$ cat config.mk
export PLATFORM = ihp-sg13g2
export DESIGN_NAME = muldiv_unit
export DESIGN_NICKNAME = d
export VERILOG_FILES = /design/src/rtl/muldiv_pkg.sv /design/src/rtl/muldiv_negate.sv /design/src/rtl/muldiv_unit.sv
export SDC_FILE = /design/constraint.sdc
export NUM_CORES = 1
export LEC_CHECK = 0
export ABC_CLOCK_PERIOD_IN_PS = 4600
export BUFFER_PORTS_ARGS = -buffer_cell sg13g2_buf_2
export CAP_MARGIN = 40
export CELL_PAD_IN_SITES_DETAIL_PLACEMENT = 1
export CELL_PAD_IN_SITES_GLOBAL_PLACEMENT = 1
export CORE_AREA = 30 30 274 277
export DETAILED_ROUTE_END_ITERATION = 10
export DIE_AREA = 0 0 304 307
export GPL_TIMING_DRIVEN = 0
export PLACE_DENSITY_LB_ADDON = 0.1
export SYNTH_ARGS = -nofsm -noshare
export SYNTH_HDL_FRONTEND = slang
export SYNTH_SLANG_ARGS = --single-unit
$ cat constraint.sdc
create_clock -name clk -period 4.6 [get_ports clk]
set_clock_uncertainty 0.15 [all_clocks]
set_input_delay 0.23 -clock clk [delete_from_list [all_inputs] [get_ports clk]]
set_output_delay 0.23 -clock clk [all_outputs]
set_load 0.05 [all_outputs]
$ cat src/rtl/muldiv_pkg.sv
// Shared encodings and helpers for the iterative multiply/divide unit.
package muldiv_pkg;

  typedef enum logic [1:0] {
    OP_MULT  = 2'b00,
    OP_MULTU = 2'b01,
    OP_DIV   = 2'b10,
    OP_DIVU  = 2'b11
  } op_e;

  typedef enum logic [1:0] {
    ST_IDLE = 2'b00,
    ST_CALC = 2'b01,
    ST_FIX  = 2'b10
  } state_e;

  function automatic int unsigned clog2(input int unsigned n);
    int unsigned r;
    int unsigned v;
    r = 0;
    v = n - 1;
    while (v > 0) begin
      r++;
      v = v >> 1;
    end
    return (r == 0) ? 1 : r;
  endfunction

endpackage

$ cat src/rtl/muldiv_negate.sv
// Conditional two's-complement negation, purely combinational.
module muldiv_negate #(
  parameter int unsigned WIDTH = 32
) (
  input  logic [WIDTH-1:0] value,
  input  logic             neg,
  output logic [WIDTH-1:0] result
);

  always_comb begin
    result = neg ? (~value + WIDTH'(1)) : value;
  end

endmodule

$ cat src/rtl/muldiv_unit.sv
// Iterative signed/unsigned multiply/divide producing HI/LO, one bit per cycle.
// Optional abort input enabled by defining MULDIV_ABORT_EN.
module muldiv_unit
  import muldiv_pkg::*;
#(
  parameter int unsigned WIDTH = 32
) (
  input  logic             clk,
  input  logic             reset,
  input  logic             start,
`ifdef MULDIV_ABORT_EN
  input  logic             abort,
`endif
  input  logic [1:0]       op,
  input  logic [WIDTH-1:0] a,
  input  logic [WIDTH-1:0] b,
  output logic             busy,
  output logic             done,
  output logic             div_zero,
  output logic [WIDTH-1:0] hi,
  output logic [WIDTH-1:0] lo
);

  localparam int unsigned CW = clog2(WIDTH);

  state_e             state_q, state_d;
  logic [CW-1:0]      cnt_q;
  logic [2*WIDTH-1:0] acc_q;
  logic [WIDTH-1:0]   opnd_q;
  logic               is_div_q, neg_lo_q, neg_hi_q;
  logic [WIDTH-1:0]   hi_q, lo_q;
  logic               done_q, dz_q;

  logic               abort_hit;
`ifdef MULDIV_ABORT_EN
  assign abort_hit = abort;
`else
  assign abort_hit = 1'b0;
`endif

  // op[0] set means unsigned, op[1] set means divide.
  logic             is_signed, a_neg, b_neg, zero_div;
  logic [WIDTH-1:0] a_mag, b_mag;

  assign is_signed = ~op[0];
  assign a_neg     = is_signed & a[WIDTH-1];
  assign b_neg     = is_signed & b[WIDTH-1];
  assign zero_div  = op[1] & (b == '0);

  muldiv_negate #(.WIDTH(WIDTH)) u_mag_a (.value(a), .neg(a_neg), .result(a_mag));
  muldiv_negate #(.WIDTH(WIDTH)) u_mag_b (.value(b), .neg(b_neg), .result(b_mag));

  // One iteration of shift-add multiply or restoring divide.
  logic [WIDTH:0]     add_sum, rem_shift, diff;
  logic [2*WIDTH-1:0] mul_next, div_next;

  always_comb begin
    add_sum   = {1'b0, acc_q[2*WIDTH-1:WIDTH]} + (acc_q[0] ? {1'b0, opnd_q} : '0);
    mul_next  = {add_sum, acc_q[WIDTH-1:1]};
    rem_shift = acc_q[2*WIDTH-1:WIDTH-1];
    diff      = rem_shift - {1'b0, opnd_q};
    div_next  = diff[WIDTH] ? {rem_shift[WIDTH-1:0], acc_q[WIDTH-2:0], 1'b0}
                            : {diff[WIDTH-1:0], acc_q[WIDTH-2:0], 1'b1};
  end

  // Result sign fixup: the wide instance handles the product or the quotient.
  logic [2*WIDTH-1:0] fix_in, fix_out;
  logic [WIDTH-1:0]   rem_out, res_hi, res_lo;

  assign fix_in = is_div_q ? {{WIDTH{1'b0}}, acc_q[WIDTH-1:0]} : acc_q;

  muldiv_negate #(.WIDTH(2 * WIDTH)) u_fix_lo (.value(fix_in), .neg(neg_lo_q), .result(fix_out));
  muldiv_negate #(.WIDTH(WIDTH)) u_fix_hi (
    .value (acc_q[2*WIDTH-1:WIDTH]),
    .neg   (neg_hi_q),
    .result(rem_out)
  );

  assign res_lo = fix_out[WIDTH-1:0];
  assign res_hi = is_div_q ? rem_out : fix_out[2*WIDTH-1:WIDTH];

  always_ff @(posedge clk) begin
    if (reset) begin
      state_q <= ST_IDLE;
    end else begin
      state_q <= state_d;
    end
  end

  always_comb begin
    state_d = state_q;
    unique case (state_q)
      ST_IDLE: if (start && !zero_div) state_d = ST_CALC;
      ST_CALC: if (cnt_q == '0) state_d = ST_FIX;
      ST_FIX:  state_d = ST_IDLE;
      default: state_d = ST_IDLE;
    endcase
    if (abort_hit && state_q != ST_IDLE) state_d = ST_IDLE;
  end

  always_comb begin
    busy     = (state_q != ST_IDLE);
    done     = done_q;
    div_zero = dz_q;
    hi       = hi_q;
    lo       = lo_q;
  end

  always_ff @(posedge clk) begin
    if (reset) begin
      cnt_q    <= '0;
      acc_q    <= '0;
      opnd_q   <= '0;
      is_div_q <= 1'b0;
      neg_lo_q <= 1'b0;
      neg_hi_q <= 1'b0;
      hi_q     <= '0;
      lo_q     <= '0;
      done_q   <= 1'b0;
      dz_q     <= 1'b0;
    end else begin
      done_q <= 1'b0;
      dz_q   <= 1'b0;
      unique case (state_q)
        ST_IDLE: begin
          if (start) begin
            if (zero_div) begin
              done_q <= 1'b1;
              dz_q   <= 1'b1;
            end else begin
              is_div_q <= op[1];
              neg_lo_q <= a_neg ^ b_neg;
              neg_hi_q <= op[1] & a_neg;
              opnd_q   <= op[1] ? b_mag : a_mag;
              acc_q    <= {{WIDTH{1'b0}}, (op[1] ? a_mag : b_mag)};
              cnt_q    <= CW'(WIDTH - 1);
            end
          end
        end
        ST_CALC: begin
          acc_q <= is_div_q ? div_next : mul_next;
          cnt_q <= cnt_q - CW'(1);
        end
        ST_FIX: begin
          if (!abort_hit) begin
            hi_q   <= res_hi;
            lo_q   <= res_lo;
            done_q <= 1'b1;
          end
        end
        default: ;
      endcase
    end
  end

endmodule
=== After elaboration in Yosys (flattened, before gate mapping) ===
Index checks and enable logic that the tools add are counted.

* Reduce and logical (&&, ||, !) cells: 11
* Add/sub/neg operators: 7
* Mux-type cells: 23
* Bitwise gates (word level): 12
* Equal/unequal tests: 6

{| class="wikitable"
|+ Operator list
! cell !! number
|-
| $mux W64 || 6
|-
| $mux W32 || 7
|-
| $pmux W64 S2 || 1
|-
| $add A32 B1 Y32 const B || 3
|-
| $not A32 Y32 || 3
|-
| $add A64 B1 Y64 const B || 1
|-
| $not A64 Y64 || 1
|-
| $add A32 B32 Y33 || 1
|-
| $sub A33 B32 Y33 || 1
|-
| $logic_not A32 Y1 || 1
|-
| $mux W5 || 2
|-
| $pmux W5 S2 || 1
|-
| $ne A2 B2 Y1 const B || 4
|-
| $reduce_and A3 Y1 || 2
|-
| $logic_not A5 Y1 || 1
|-
| $sub A5 B1 Y5 const B || 1
|-
| $and A1 B1 Y1 || 4
|-
| $mux W2 || 2
|-
| $pmux W2 S2 || 1
|-
| $reduce_bool A2 Y1 || 2
|-
| $not A1 Y1 || 3
|-
| $eq A2 B1 Y1 const B || 1
|-
| $eq A2 B2 Y1 const B || 1
|-
| $logic_not A2 Y1 || 1
|-
| other kinds (7) || 8
|}

* Flip-flop bits (word level): 172
* Input bits: 69
* Logic and storage cells: 70
* Output and inout port bits: 67

=== Longest topological paths before layout ===
Gate-level depths: netlist of the first run.

* Word-level depth: 7
* Mapped depth: 26
* Depth with buffers taken out: 19

=== By module ===
Synthesis of the first run repeated with hierarchy kept, for this count alone.

* Cell total of the unflattened synthesis: 2620
* Area, all modules: 32297.7 µm²

{| class="wikitable"
|+ By module, submodules not included
! module !! cells an instance !! area each (µm²) !! times used !! seq. area each (µm²)
|-
| muldiv_unit || 2098 || 26453.5 || 1 || 8426.1
|-
| muldiv_negate at u_fix_hi ... || 98 || 1103.2 || 3 || 0.0
|-
| muldiv_negate at u_fix_lo || 228 || 2534.7 || 1 || 0.0
|}

=== Worst setup path before layout of the first run ===
No wires, ideal clock.

* Kind: reg-to-reg
* From: register acc_q[1]
* To: register hi_q[11], in the netlist hi[11]
* Period minus slack after synthesis: 3.365 ns
* Setup slack: 1.235 ns
* Library setup time: 0.124 ns
* Path buffers: 6
* Stages on the path, launching flop included: 26
* Data arrival time: 3.091 ns
* Required time: 4.326 ns
* Cells stage by stage: dfrbpq_1 > buf_8 > nor4_2 > nand4_1 > nor4_2 > and4_1 > buf_4 > nand4_1 > nor4_2 > nand4_1 > nand2b_2 > or4_1 > buf_4 > or4_1 > buf_4 > nor4_2 > nor2_1 > buf_4 > nor3_2 > buf_8 > nand3_1 > o21ai_1 > xor2_1 > nor2_1 > a21oi_2 > nor2_1

* Cells in the longest elaborated chain, start to end: 5

{| class="wikitable"
|+ RTL lines
! what !! RTL line !! source
|-
| start: declaration || muldiv_unit.sv:28 || <nowiki>logic [2*WIDTH-1:0] acc_q;</nowiki>
|-
| start signal: assignment || muldiv_unit.sv:135 || <nowiki>acc_q <= {{WIDTH{1'b0}}, (op[1] ? a_mag : b_mag)};</nowiki>
|-
| start signal: assignment || muldiv_unit.sv:141 || <nowiki>acc_q <= is_div_q ? div_next : mul_next;</nowiki>
|-
| $mux W64 || muldiv_unit.sv:70 || <nowiki>assign fix_in = is_div_q ? {{WIDTH{1'b0}}, acc_q[WIDTH-1:0]} : acc_q;</nowiki>
|-
| $not A64 Y64 || muldiv_negate.sv:11 || <nowiki>result = neg ? (~value + WIDTH'(1)) : value;</nowiki>
|-
| $add A64 B1 Y64 || muldiv_negate.sv:11 ||
|-
| $mux W64 || muldiv_negate.sv:11 ||
|-
| $mux W32 || muldiv_unit.sv:80 || <nowiki>assign res_hi = is_div_q ? rem_out : fix_out[2*WIDTH-1:WIDTH];</nowiki>
|-
| end signal: assignment || muldiv_unit.sv:146 || <nowiki>hi_q <= res_hi;</nowiki>
|-
| end: declaration || muldiv_unit.sv:31 || <nowiki>logic [WIDTH-1:0] hi_q, lo_q;</nowiki>
|}

No other way between the ends.
A chain may end at the register's enable or synchronous reset.

=== Worst setup path after layout of the first run ===
* From: register acc_q[33]
* To: register acc_q[51]

* Cells in the longest elaborated chain, start to end: 4
* Elaborated cells on any way between the ends: 5
* Classes of those cells: add/sub (2); mux (3)

{| class="wikitable"
|+ RTL lines
! what !! RTL line !! source
|-
| $sub A33 B32 Y33 || muldiv_unit.sv:61 || <nowiki>diff = rem_shift - {1'b0, opnd_q};</nowiki>
|-
| $mux W64 || muldiv_unit.sv:62 || <nowiki>div_next = diff[WIDTH] ? {rem_shift[WIDTH-1:0], acc_q[WIDTH-2:0], 1'b0}</nowiki>
|-
| $mux W64 * || muldiv_unit.sv:141 ||
|-
| $pmux W64 S2 * || muldiv_unit.sv:124 || <nowiki>unique case (state_q)</nowiki>
|}

Mark *: on every way between the ends. The rest lies on a longest branch, timed or not.

==> results of run 1 <==
## state kept, by name (all words and copies together) (netlist names)
register,flops
acc_q,64
hi,32
lo,32
opnd_q,32
cnt_q,5
state_q,2
div_zero,1
done,1
is_div_q,1
neg_hi_q,1
neg_lo_q,1
## cell families after synthesis
| family | Yosys count |
|---|---|
| multiplexers | 50 |
| AND/OR/NAND/NOR | 880 |
| AO/OA/AOI/OAI | 569 |
| buffers and inverters | 354 |
| XOR/XNOR | 231 |
| other | 1 |
| flip-flops | 172 |
## stage by stage
step / power (mW) / cell area, µm² / setup slack (ns)
2_1_floorplan: 2.77 / 29500 / 1.24
3_3_place_gp: 3.02 / 30600 / 0.521
3_5_place_dp: 3.10 / 31700 / -0.0861
4_1_cts: 4.68 / 33300 / 0.0208
5_1_grt: 4.86 / 33400 / 0.0124
6_report: 4.69 / 33400 / 0.284
## power by group
part	switching (mW)	internal, mW
Combinational	0.633	0.346
Sequential	0.0151	2.11
Clock	0.541	1.04
## worst paths after layout
| check | cells past startpoint | end | start | slack, ns |
|---|---|---|---|---|
| hold reg to reg | 2 | lo[19] | lo[19] | 0.15 |
| setup / recovery | 27 | acc_q[51] | acc_q[33] | 0.28 |
| hold / removal | 4 | done | b[30] | 0.07 |
| setup reg to reg | 27 | acc_q[51] | acc_q[33] | 0.28 |
## worst reg2reg max path, delay by kind of cell (launching register included)
kind                      cells  stage delay [ns]
AOI/OAI and AO/OA            13             1.97
xor gates and xnor gates      1             0.09
and+or+nand+nor               2             0.24
DFF                           1             0.17
buffers and inverters        11             1.54
## cell usage in the layout, fill, tap and decap left out, types with 56 or more instances in the layout
cell type / instances
buf_1: 370
xor2_1: 66
buf_2: 163
o21ai_1: 184
a21oi_1: 272
inv_1: 88
xnor2_1: 165
nand2_1: 155
nor2_1: 403
nor3_1: 58
dfrbpq_1: 172
and2_1: 56
tiehi: 172
## per-layer routing
layer | vias to the layer above | share of wire, % | global-route usage, % | routed length, µm
Metal1 | 8476 | - | - | -
Metal4 | 11 | 8.1 | 1.09 | 7200
Metal5 | - | 0.060 | 0 | 53
Metal3 | 761 | 39 | 16.9 | 34600
Metal2 | 8110 | 53 | 32.5 | 46700
## cell type report
type | count | area, µm²
clock buffers | 49 | 1500
fillers | 4537 | 26400
plain buffers | 278 | 2300
flip-flops and latches | 172 | 8430
inverters | 76 | 414
tie cells | 172 | 1250
clock inverters | 12 | 65.3
multi-input cells | 1730 | 17100
repair buffers | 280 | 2290
## what timing repair did
item                                    4_1_cts  5_1_grt
hold buffers                                  2        0
pin swaps                                     0        3
gates resized for setup                       1        5
endpoints found under the setup margin        8       20
endpoints found under the hold margin         3        0
setup buffers                                 0        2
==> summary.md, run 1 <==
| Metric | Value |
|---|---|
| Status | finished, violations left |
| Failing checks | max-fanout violations |
| Post-synthesis xor/xnor area fraction | 11.9% |
| Largest family of logic cells by synthesized area | simple AND/OR/NAND/NOR gates |
| Pre-antenna DRT Iters | 5 |
| CTS root buf | buf_8 |
| Post-synth top cells | nor2_1, a21oi_1, buf_1 |
| Worst path slowest cell | a221oi_1 |
| Via count | 17400 |
| Fmax | 232 MHz |
| Critical Path RT | 4.67 ns |
| Initial Utilization | 47.2% |
| Crit path kind | flop to flop |
| IO Port Bufs | 124 |
| Die Wd | 304 µm |
| Cells after synthesis | 2257 |
| RD Place Congestion | 0.521 |
| Residual DRC count | 0 |
| Post-Layout Cell Count | 2769 |
| PwrDens | 141 nW/µm² |
| Post-synthesis compound-gate area fraction | 19.8% |
| Largest net degree at the start of global routing | 17 |
| Leak pwr | 1500 nW |
| Main synth FF type | dfrbpq_1 |
| Tcrit/Tclk final | 93.8% |
| Hpwl dp | 73700 µm |
| CP endpoint kind | flop |
| CTS tree | built |
| Total grt overflow | 0 |
| H-tree levels | 5 |
| Synthesis-stage register bit count | 172 |
| Final-report setup violation count | 0 |
| Slew Limit Headroom | 83.4% |
| CP arrival | 4.39 ns |
| Leading cell type by number of instances after synthesis | nor2_1 |
| Crit-path most repeated cell | buf_2 |
| CTS Buffer Depth | 3 |
| Final min period | 4.32 ns |
| Layout cell share with drive strength beyond 1 | 9.28% |
| YS warnings | 1 |
| Worst-Skew Late Latency | 0.38 ns |
| Final Hold Viols | 0 |
| Initial antenna violation count | 0 |
| Maximum vdd drop | 5020 µV |
| DP Cell Count | 2704 |
| CP top delay family | compound AO/OA/AOI/OAI gates |
| Max-Cap Viols | 0 |
| Total Wirelength | 88600 µm |
| Total CTS buffers | 49 |
| Drt wl/cell | 32.0 µm |
| Clk pin slew, worst setup/hold paths | 0.03 ns |
| First-pass GRT wire length | 130000 µm |
| RSZ-0062 raised after global routing | no |
| Core Util, Final | 55.8% |
| Simple-gate share of the synthesized area | 25.7% |
| Slew @ Worst Pin | 0.417 ns |
| Hold slack | 0.0652 ns |
| Via/cell ratio | 6.27 |
| Syn Area/Cell | 12.5 µm² |
| Multiplexer area fraction after synthesis | 3.21% |
| Worst Path Max Fanout | 8 |
| Cell variety after synth | 36 |
| CP bufs+invs | 11 |
| Layout area overhead | 18.1% |
| Critical path launch point type | flop |
| Register area share after synthesis | 29.8% |
| Layout net count | 2828 |
| Initial DRC Count | 1324 |
| Max-slew violations | 0 |
| Synth top area cells | dfrbpq_1, nor2_1, a21oi_1 |
| Slowest stage delay, CP | 0.27 ns |
| Post-Syn Area | 28200 µm² |
| Number of global-route vias before repair | 17100 |
| Die area | 93300 µm² |
| Setup TNS | 0 ns |
| Antenna Nets Post-Route | 0 |
| Gr usage total | 12.2% |
| Core area | 59800 µm² |
| Die H | 307 µm |
| HP Class | input port to flop |
| # IOs | 136 |
| # rows | 65 |
| Largest area contributor in the netlist | dfrbpq_1 |
| Tap cells | 0 |
| Share of Yosys cell area claimed by the top area cell type | 29.8% |
| Antenna Cells | 0 |
| Max-fanout violation count | 1 |
| CTS Sinks | 172 |
Note: power is estimated with default switching activity, not from simulation.
==> run 2, diff against run 1 <==
ABC_CLOCK_PERIOD_IN_PS = 4800   (was 4600)
clock period = 4.8 ns   (was 4.6 ns; I/O delays follow)
==> summary.md, run 2 (synthesis results as in run 1) <==
| Metric | Value |
|---|---|
| Total CTS buffers | 49 (unchanged) |
| # rows | 65 (unchanged) |
| Via count | 17300 (-0.31%) |
| Crit path kind | flop to flop |
| Residual DRC count | 0 (unchanged) |
| RSZ-0062 raised after global routing | no |
| Tcrit/Tclk final | 91.7% (-2.1 points) |
| RD Place Congestion | 0.521 (unchanged) |
| Final-report setup violation count | 0 (unchanged) |
| Layout cell share with drive strength beyond 1 | 9.18% (-0.11 points) |
| Clk pin slew, worst setup/hold paths | 0.03 ns (about the same) |
| Filler Cells Inserted | 4536 (-0.022%) |
| CP arrival | 4.48 ns (+0.09 ns) |
| DRT Metal2 WL | 47000 µm (+0.65%) |
| IO Port Bufs | 124 (unchanged) |
| Layout area overhead | 18.0% (about the same) |
| HP Class | input port to flop |
| Core area | 59800 µm² (unchanged) |
| Most common cell after layout, fill and taps aside | nor2_1 |
| CTS Sinks | 172 (unchanged) |
| Setup TNS | 0 ns (unchanged) |
| Max-Cap Viols | 0 (unchanged) |
| Maximum vdd drop | 4830 µV (-3.8%) |
| Pwr Total | 4.49 mW (-4.3%) |
| Final Hold Viols | 0 (unchanged) |
| Slew Limit Headroom | 83.4% (about the same) |
| DP Cell Count | 2704 (unchanged) |
| Top Metal Used | Metal5 |
| Hold slack | 0.0791 ns (+0.0139 ns) |
| Number of global-route vias before repair | 17100 (unchanged) |
| Gr usage total | 12.2% (unchanged) |
| Total Wirelength | 88700 µm (about the same) |
| Layout net count | 2827 (-0.035%) |
| Total grt overflow | 0 (unchanged) |
| H-tree levels | 5 (unchanged) |
| Drt wl/cell | 32.0 µm (about the same) |
| Status | finished, violations left |
| CTS tree | built |
| Initial antenna violation count | 0 (unchanged) |
| Leak pwr | 1500 nW (about the same) |
| CTS Buffer Depth | 3 (unchanged) |
| Post-Layout Cell Count | 2768 (-0.036%) |
| Critical Path RT | 4.87 ns (+0.20 ns) |
| Failing checks | max-fanout violations |
| PwrDens | 135 nW/µm² (-4.2%) |
| First-pass GRT wire length | 130000 µm (unchanged) |
| Antenna Cells | 0 (unchanged) |
| Antenna Nets Post-Route | 0 (unchanged) |
| Slew @ Worst Pin | 0.417 ns (-0.000279 ns) |
| Largest net degree at the start of global routing | 17 (unchanged) |
| Die H | 307 µm (unchanged) |
| WL Metal3 | 34800 µm (+0.38%) |
| Metal4 wire length | 6820 µm (-5.3%) |
| Die Wd | 304 µm (unchanged) |
| Final min period | 4.40 ns (+0.0867 ns) |
| Pre-antenna DRT Iters | 5 (unchanged) |
| Most flop-heavy register | acc_q |
| Critical path launch point type | flop |
| CP endpoint kind | flop |
| Via/cell ratio | 6.25 (-0.28%) |
| # IOs | 136 (unchanged) |
| Die area | 93300 µm² (unchanged) |
| Most frequent cells in the layout | nor2_1, buf_1, a21oi_1, o21ai_1 |
| Max reg flops | 64 (unchanged) |
| Initial DRC Count | 1312 (-0.91%) |
| Max-fanout violation count | 1 (unchanged) |
| Max-slew violations | 0 (unchanged) |
| Tap cells | 0 (unchanged) |
| Worst-Skew Late Latency | 0.38 ns (about the same) |
| CTS root buf | buf_8 |
| Initial Utilization | 47.2% (unchanged) |
| Hpwl dp | 73700 µm (unchanged) |
| Fmax | 227 MHz (-2.0%) |
| Worst Path Max Fanout | 8 (unchanged) |
-- run 2: cell count changes in the layout (fill, tap and decap cells not counted) --
cell | before | now
nand2_1 | 155 | 156
buf_2 | 163 | 162
buf_4 | 17 | 16
buf_1 | 370 | 371
nand2_2 | 1 | 0
-- run 2: path summary, 6_finish.rpt --
check | from | endpoint | slack (ns) | depth (start not counted)
worst max-delay path | acc_q[33] | acc_q[51] | 0.40 | 26
worst max register to register | acc_q[33] | acc_q[51] | 0.40 | 26
worst min-delay path | b[30] | done | 0.08 | 4
worst min register to register | lo[19] | lo[19] | 0.15 | 2
-- run 2: critical path: stages, from the launching register on --
cell	delay, ns
dfrbpq_1	0.17
buf_2	0.09
buf_1	0.17
inv_1	0.10
a221oi_1	0.26
o21ai_1	0.17
a21o_1	0.19
a221oi_1	0.17
buf_2	0.13
o21ai_1	0.12
a21oi_1	0.15
o21ai_1	0.14
nand2_1	0.13
a21oi_1	0.06
nor3_1	0.20
a21oi_1	0.15
o21ai_1	0.18
o21ai_1	0.11
xor2_1	0.09
buf_2	0.12
buf_2	0.17
buf_2	0.14
buf_2	0.20
buf_1	0.17
buf_1	0.22
a21oi_1	0.12
o21ai_1	0.17
-- run 2: where the power goes --
part | internal (mW) | total [mW] | switching (mW)
Clock | 0.998 | 1.51 | 0.515
Sequential | 2.02 | 2.04 | 0.0146
Combinational | 0.330 | 0.934 | 0.604
-- run 2: area by class of cell --
class	instances	area [µm²]	share of cell area, %
Clock inverter	12	65.3	0.196
Clock buffer	49	1500	4.51
Tie cell	172	1250	3.75
Buffer	278	2300	6.89
Timing Repair Buffer	279	2270	6.82
Sequential cell	172	8430	25.3
Multi-Input combinational cell	1730	17100	51.3
Inverter	76	414	1.24
-- run 2: through the flow --
step	instance area (µm²)	setup slack (ns)	util [%]
detailed placement	31700	0.114	53.0
CTS	33300	0.0785	55.7
floorplan	29500	1.44	-
global placement	30600	0.721	51.2
global route	33300	0.0220	55.7
finish	33300	0.398	55.7
-- run 2: timing repair --
action	CTS	global route
resized for setup	0	3
endpoints found under the hold margin	2	0
hold buffers	2	0
setup buffers	0	1
setup endpoints to repair	0	13
-- run 2: per-layer routing --
layer | up-vias | global-route usage, %
Metal1 | 8472 | -
Metal2 | 8124 | 32.5
Metal3 | 700 | 16.9
Metal4 | 8 | 1.09
Metal5 | - | 0
==> run 3, diff against run 2 <==
ABC_AREA = 1   (was not set)
CORE_AREA = 30 30 258 284   (was 30 30 274 277)
DIE_AREA = 0 0 288 314   (was 0 0 304 307)
==> summary.md, run 3 <==
| Metric | Value |
|---|---|
| Status | finished, violations left |
| Failing checks | max-fanout violations |
| First-pass GRT wire length | 124000 µm (-4.4%) |
| R2R Path Start | acc_q[33] |
| Register area share after synthesis | 31.1% (+1.2 points) |
| Final-report setup violation count | 0 (unchanged) |
| Pre-antenna DRT Iters | 5 (unchanged) |
| Worst Path Max Fanout | 8 (unchanged) |
| Final min period | 4.31 ns (-0.0959 ns) |
| DP Cell Count | 2566 (-5.1%) |
| Final Hold Viols | 0 (unchanged) |
| H-tree levels | 5 (unchanged) |
| Most flop-heavy register | acc_q |
| RSZ-0062 raised after global routing | no |
| Die area | 90400 µm² (-3.1%) |
| YS warnings | 1 (unchanged) |
| Number of global-route vias before repair | 15900 (-7.2%) |
| HP Class | input port to flop |
| Worst path slowest cell | dfrbpq_1 |
| Worst reg2reg endpoint | acc_q[62] |
| Comb power frac | 21.0% (+0.2 points) |
| Total CTS buffers | 49 (unchanged) |
| Cells after synthesis | 2157 (-4.4%) |
| CP Capture Point | acc_q[62] |
| Largest area contributor in the netlist | dfrbpq_1 |
| Most common cell after layout, fill and taps aside | nand2_1 |
| IO Port Bufs | 131 (+5.6%) |
| Largest net degree at the start of global routing | 17 (unchanged) |
| Gr usage total | 12.1% (-0.10 points) |
| Drt wl/cell | 32.1 µm (+0.34%) |
| Max-Cap Viols | 0 (unchanged) |
| Clock network power share | 33.4% (-0.3 points) |
| Setup TNS | 0 ns (unchanged) |
| Synthesis-stage register bit count | 172 (unchanged) |
| Max-fanout violation count | 1 (unchanged) |
| CTS root buf | buf_8 |
| Synth top area cells | dfrbpq_1, nand2_1, a21oi_1 |
| CP arrival | 4.41 ns (-0.07 ns) |
| Post-synth top cells | nand2_1, a21oi_1, o21ai_1 |
| Total Wirelength | 84600 µm (-4.6%) |
| Fmax | 232 MHz (+2.2%) |
| Initial DRC Count | 1100 (-16%) |
| Layout cell share with drive strength beyond 1 | 16.1% (+6.9 points) |
| Residual DRC count | 0 (unchanged) |
| Sequential fraction of design power | 45.6% (+0.2 points) |
| Main synth FF type | dfrbpq_1 |
| Leak pwr | 1500 nW (+0.18%) |
| Via/cell ratio | 6.15 (-1.6%) |
| Initial Utilization | 47.1% (-0.14 points) |
| Critical path launch point type | flop |
| Postcts setup bufs | 0 (unchanged) |
| R2r setup slk | 0.49 ns (+0.10 ns) |
| CTS tree | built |
| Layout net count | 2691 (-4.8%) |
| Tcrit/Tclk final | 89.7% (-2.0 points) |
| Initial antenna violation count | 0 (unchanged) |
| # IOs | 136 (unchanged) |
| P_sw | 1.19 mW (+4.6%) |
| Tap cells | 0 (unchanged) |
| Hpwl dp | 70000 µm (-5.0%) |
| Max-slew violations | 0 (unchanged) |
| CTS Sinks | 172 (unchanged) |
| P_int | 3.39 mW (+1.0%) |
| CP endpoint kind | flop |
| Slowest stage delay, CP | 0.20 ns (-0.06 ns) |
| Clk pin slew, worst setup/hold paths | 0.03 ns (about the same) |
| Share of Yosys cell area claimed by the top area cell type | 31.1% (+1.2 points) |
| Antenna Nets Post-Route | 0 (unchanged) |
| PwrDens | 143 nW/µm² (+6.2%) |
| Die H | 314 µm (+2.3%) |
| CTS Buffer Depth | 3 (unchanged) |
| RD Place Congestion | 0.528 (+1.3%) |
| Cell variety after synth | 39 (+8.3%) |
| Core area | 57600 µm² (-3.6%) |
| Antenna Cells | 0 (unchanged) |
| Post-Syn Area | 27100 µm² (-3.9%) |
| Post-Layout Cell Count | 2632 (-4.9%) |
| Slew @ Worst Pin | 0.497 ns (+0.0806 ns) |
| Maximum vdd drop | 5890 µV (+22%) |
| Total grt overflow | 0 (unchanged) |
| Worst-Skew Late Latency | 0.38 ns (about the same) |
| Crit path launch | acc_q[33] |
| Syn Area/Cell | 12.6 µm² (+0.54%) |
| Net Sw Frac | 25.9% (+0.66 points) |
| Worst Reg-to-Reg Cells | 46 (+77%) |
| Leading cell type by number of instances after synthesis | nand2_1 |
| Via count | 16200 (-6.4%) |
| Crit-path most repeated cell | nand2_1 |
| # rows | 67 (+3.1%) |
| Max reg flops | 64 (unchanged) |
| Layout area overhead | 17.9% (about the same) |
| Die Wd | 288 µm (-5.3%) |
| Critical Path RT | 4.90 ns (+0.03 ns) |
| Most frequent cells in the layout | nand2_1, o21ai_1, a21oi_1, buf_1, nor2_1 |
| Slew Limit Headroom | 80.2% (-3.2 points) |
| Crit path kind | flop to flop |
## run 3: cell count changes in the layout (fill, tap and decap cells not counted), sizes merged, moves of 47 or more
cell,change
o21ai,+78
nor2,-196
buf,-147
and2,-50
inv,+125
xnor2,-49
nand2,+249
mux2,-47
nand3,+87
## run 3: logic make-up after synthesis
family | count (synthesis) | share of synthesized area [%]
simple gates | 901 | 27.6
compound gates | 558 | 19.0
buf+inv | 371 | 14.1
flops | 172 | 31.1
xor+xnor | 151 | 8.08
mux | 3 | 0.201
other cells | 1 | 0.0267
## run 3: critical path: cells and delay by family, from the launching register on
kind,cells,cell delay (ns)
flops,1,0.20
simple gates,38,2.95
buf+inv,8,0.88
## run 3: repair_timing
item | 4_1_cts | 5_1_grt
setup endpoints to repair | 0 | 8
hold buffers | 5 | 0
hold endpoints to repair | 5 | 0
resized for setup | 0 | 3
## run 3: worst min-delay path by stage
stage                     startpoint         end  slack [ns]  cells past startpoint
after global routing           b[24]  opnd_q[24]        0.04                      4
final                          b[24]  opnd_q[24]        0.05                      4
after global placement      cnt_q[4]  state_q[1]        0.14                      1
after detailed placement    cnt_q[0]    cnt_q[0]        0.15                      2
after CTS                      b[24]  opnd_q[24]        0.02                      4
after floorplan             cnt_q[4]  state_q[1]        0.12                      1
## run 3: area by class of cell
class,instances,area (µm²)
timing repair buffer,243,2050
inverter,201,1260
clock buffer,49,1500
clock inverter,12,65.3
tie,172,1250
buffer,170,2550
fill,4345,25600
sequential,172,8430
multi-input combinational,1613,14900
## run 3: per-stage QoR
stage / setup WS, ns / cell area [µm²] / total power, mW / util, % / hold slack (ns)
after floorplan: 1.52 / 28400 / 2.72 / - / 0.115
after global placement: 0.942 / 29600 / 2.98 / 51.3 / 0.141
after detailed placement: 0.219 / 30300 / 3.04 / 52.7 / 0.150
after CTS: 0.219 / 32000 / 4.57 / 55.5 / 0.0179
after global routing: 0.0653 / 32000 / 4.74 / 55.5 / 0.0370
final: 0.493 / 32000 / 4.57 / 55.5 / 0.0539
## run 3: power groups by stage
stage	clock (mW)	sequential [mW]	combinational [mW]
2_1_floorplan	0	2.11	0.607
3_3_place_gp	0	2.10	0.881
3_5_place_dp	0	2.10	0.939
4_1_cts	1.54	2.08	0.947
5_1_grt	1.61	2.09	1.05
6_report	1.53	2.08	0.959
## run 3: routing by layer
layer,share of wire [%],wire (µm),track usage [%]
Metal3,38,32300,16.4
Metal5,0.076,64,0
Metal2,55,46600,33.2
Metal4,6.7,5670,0.659
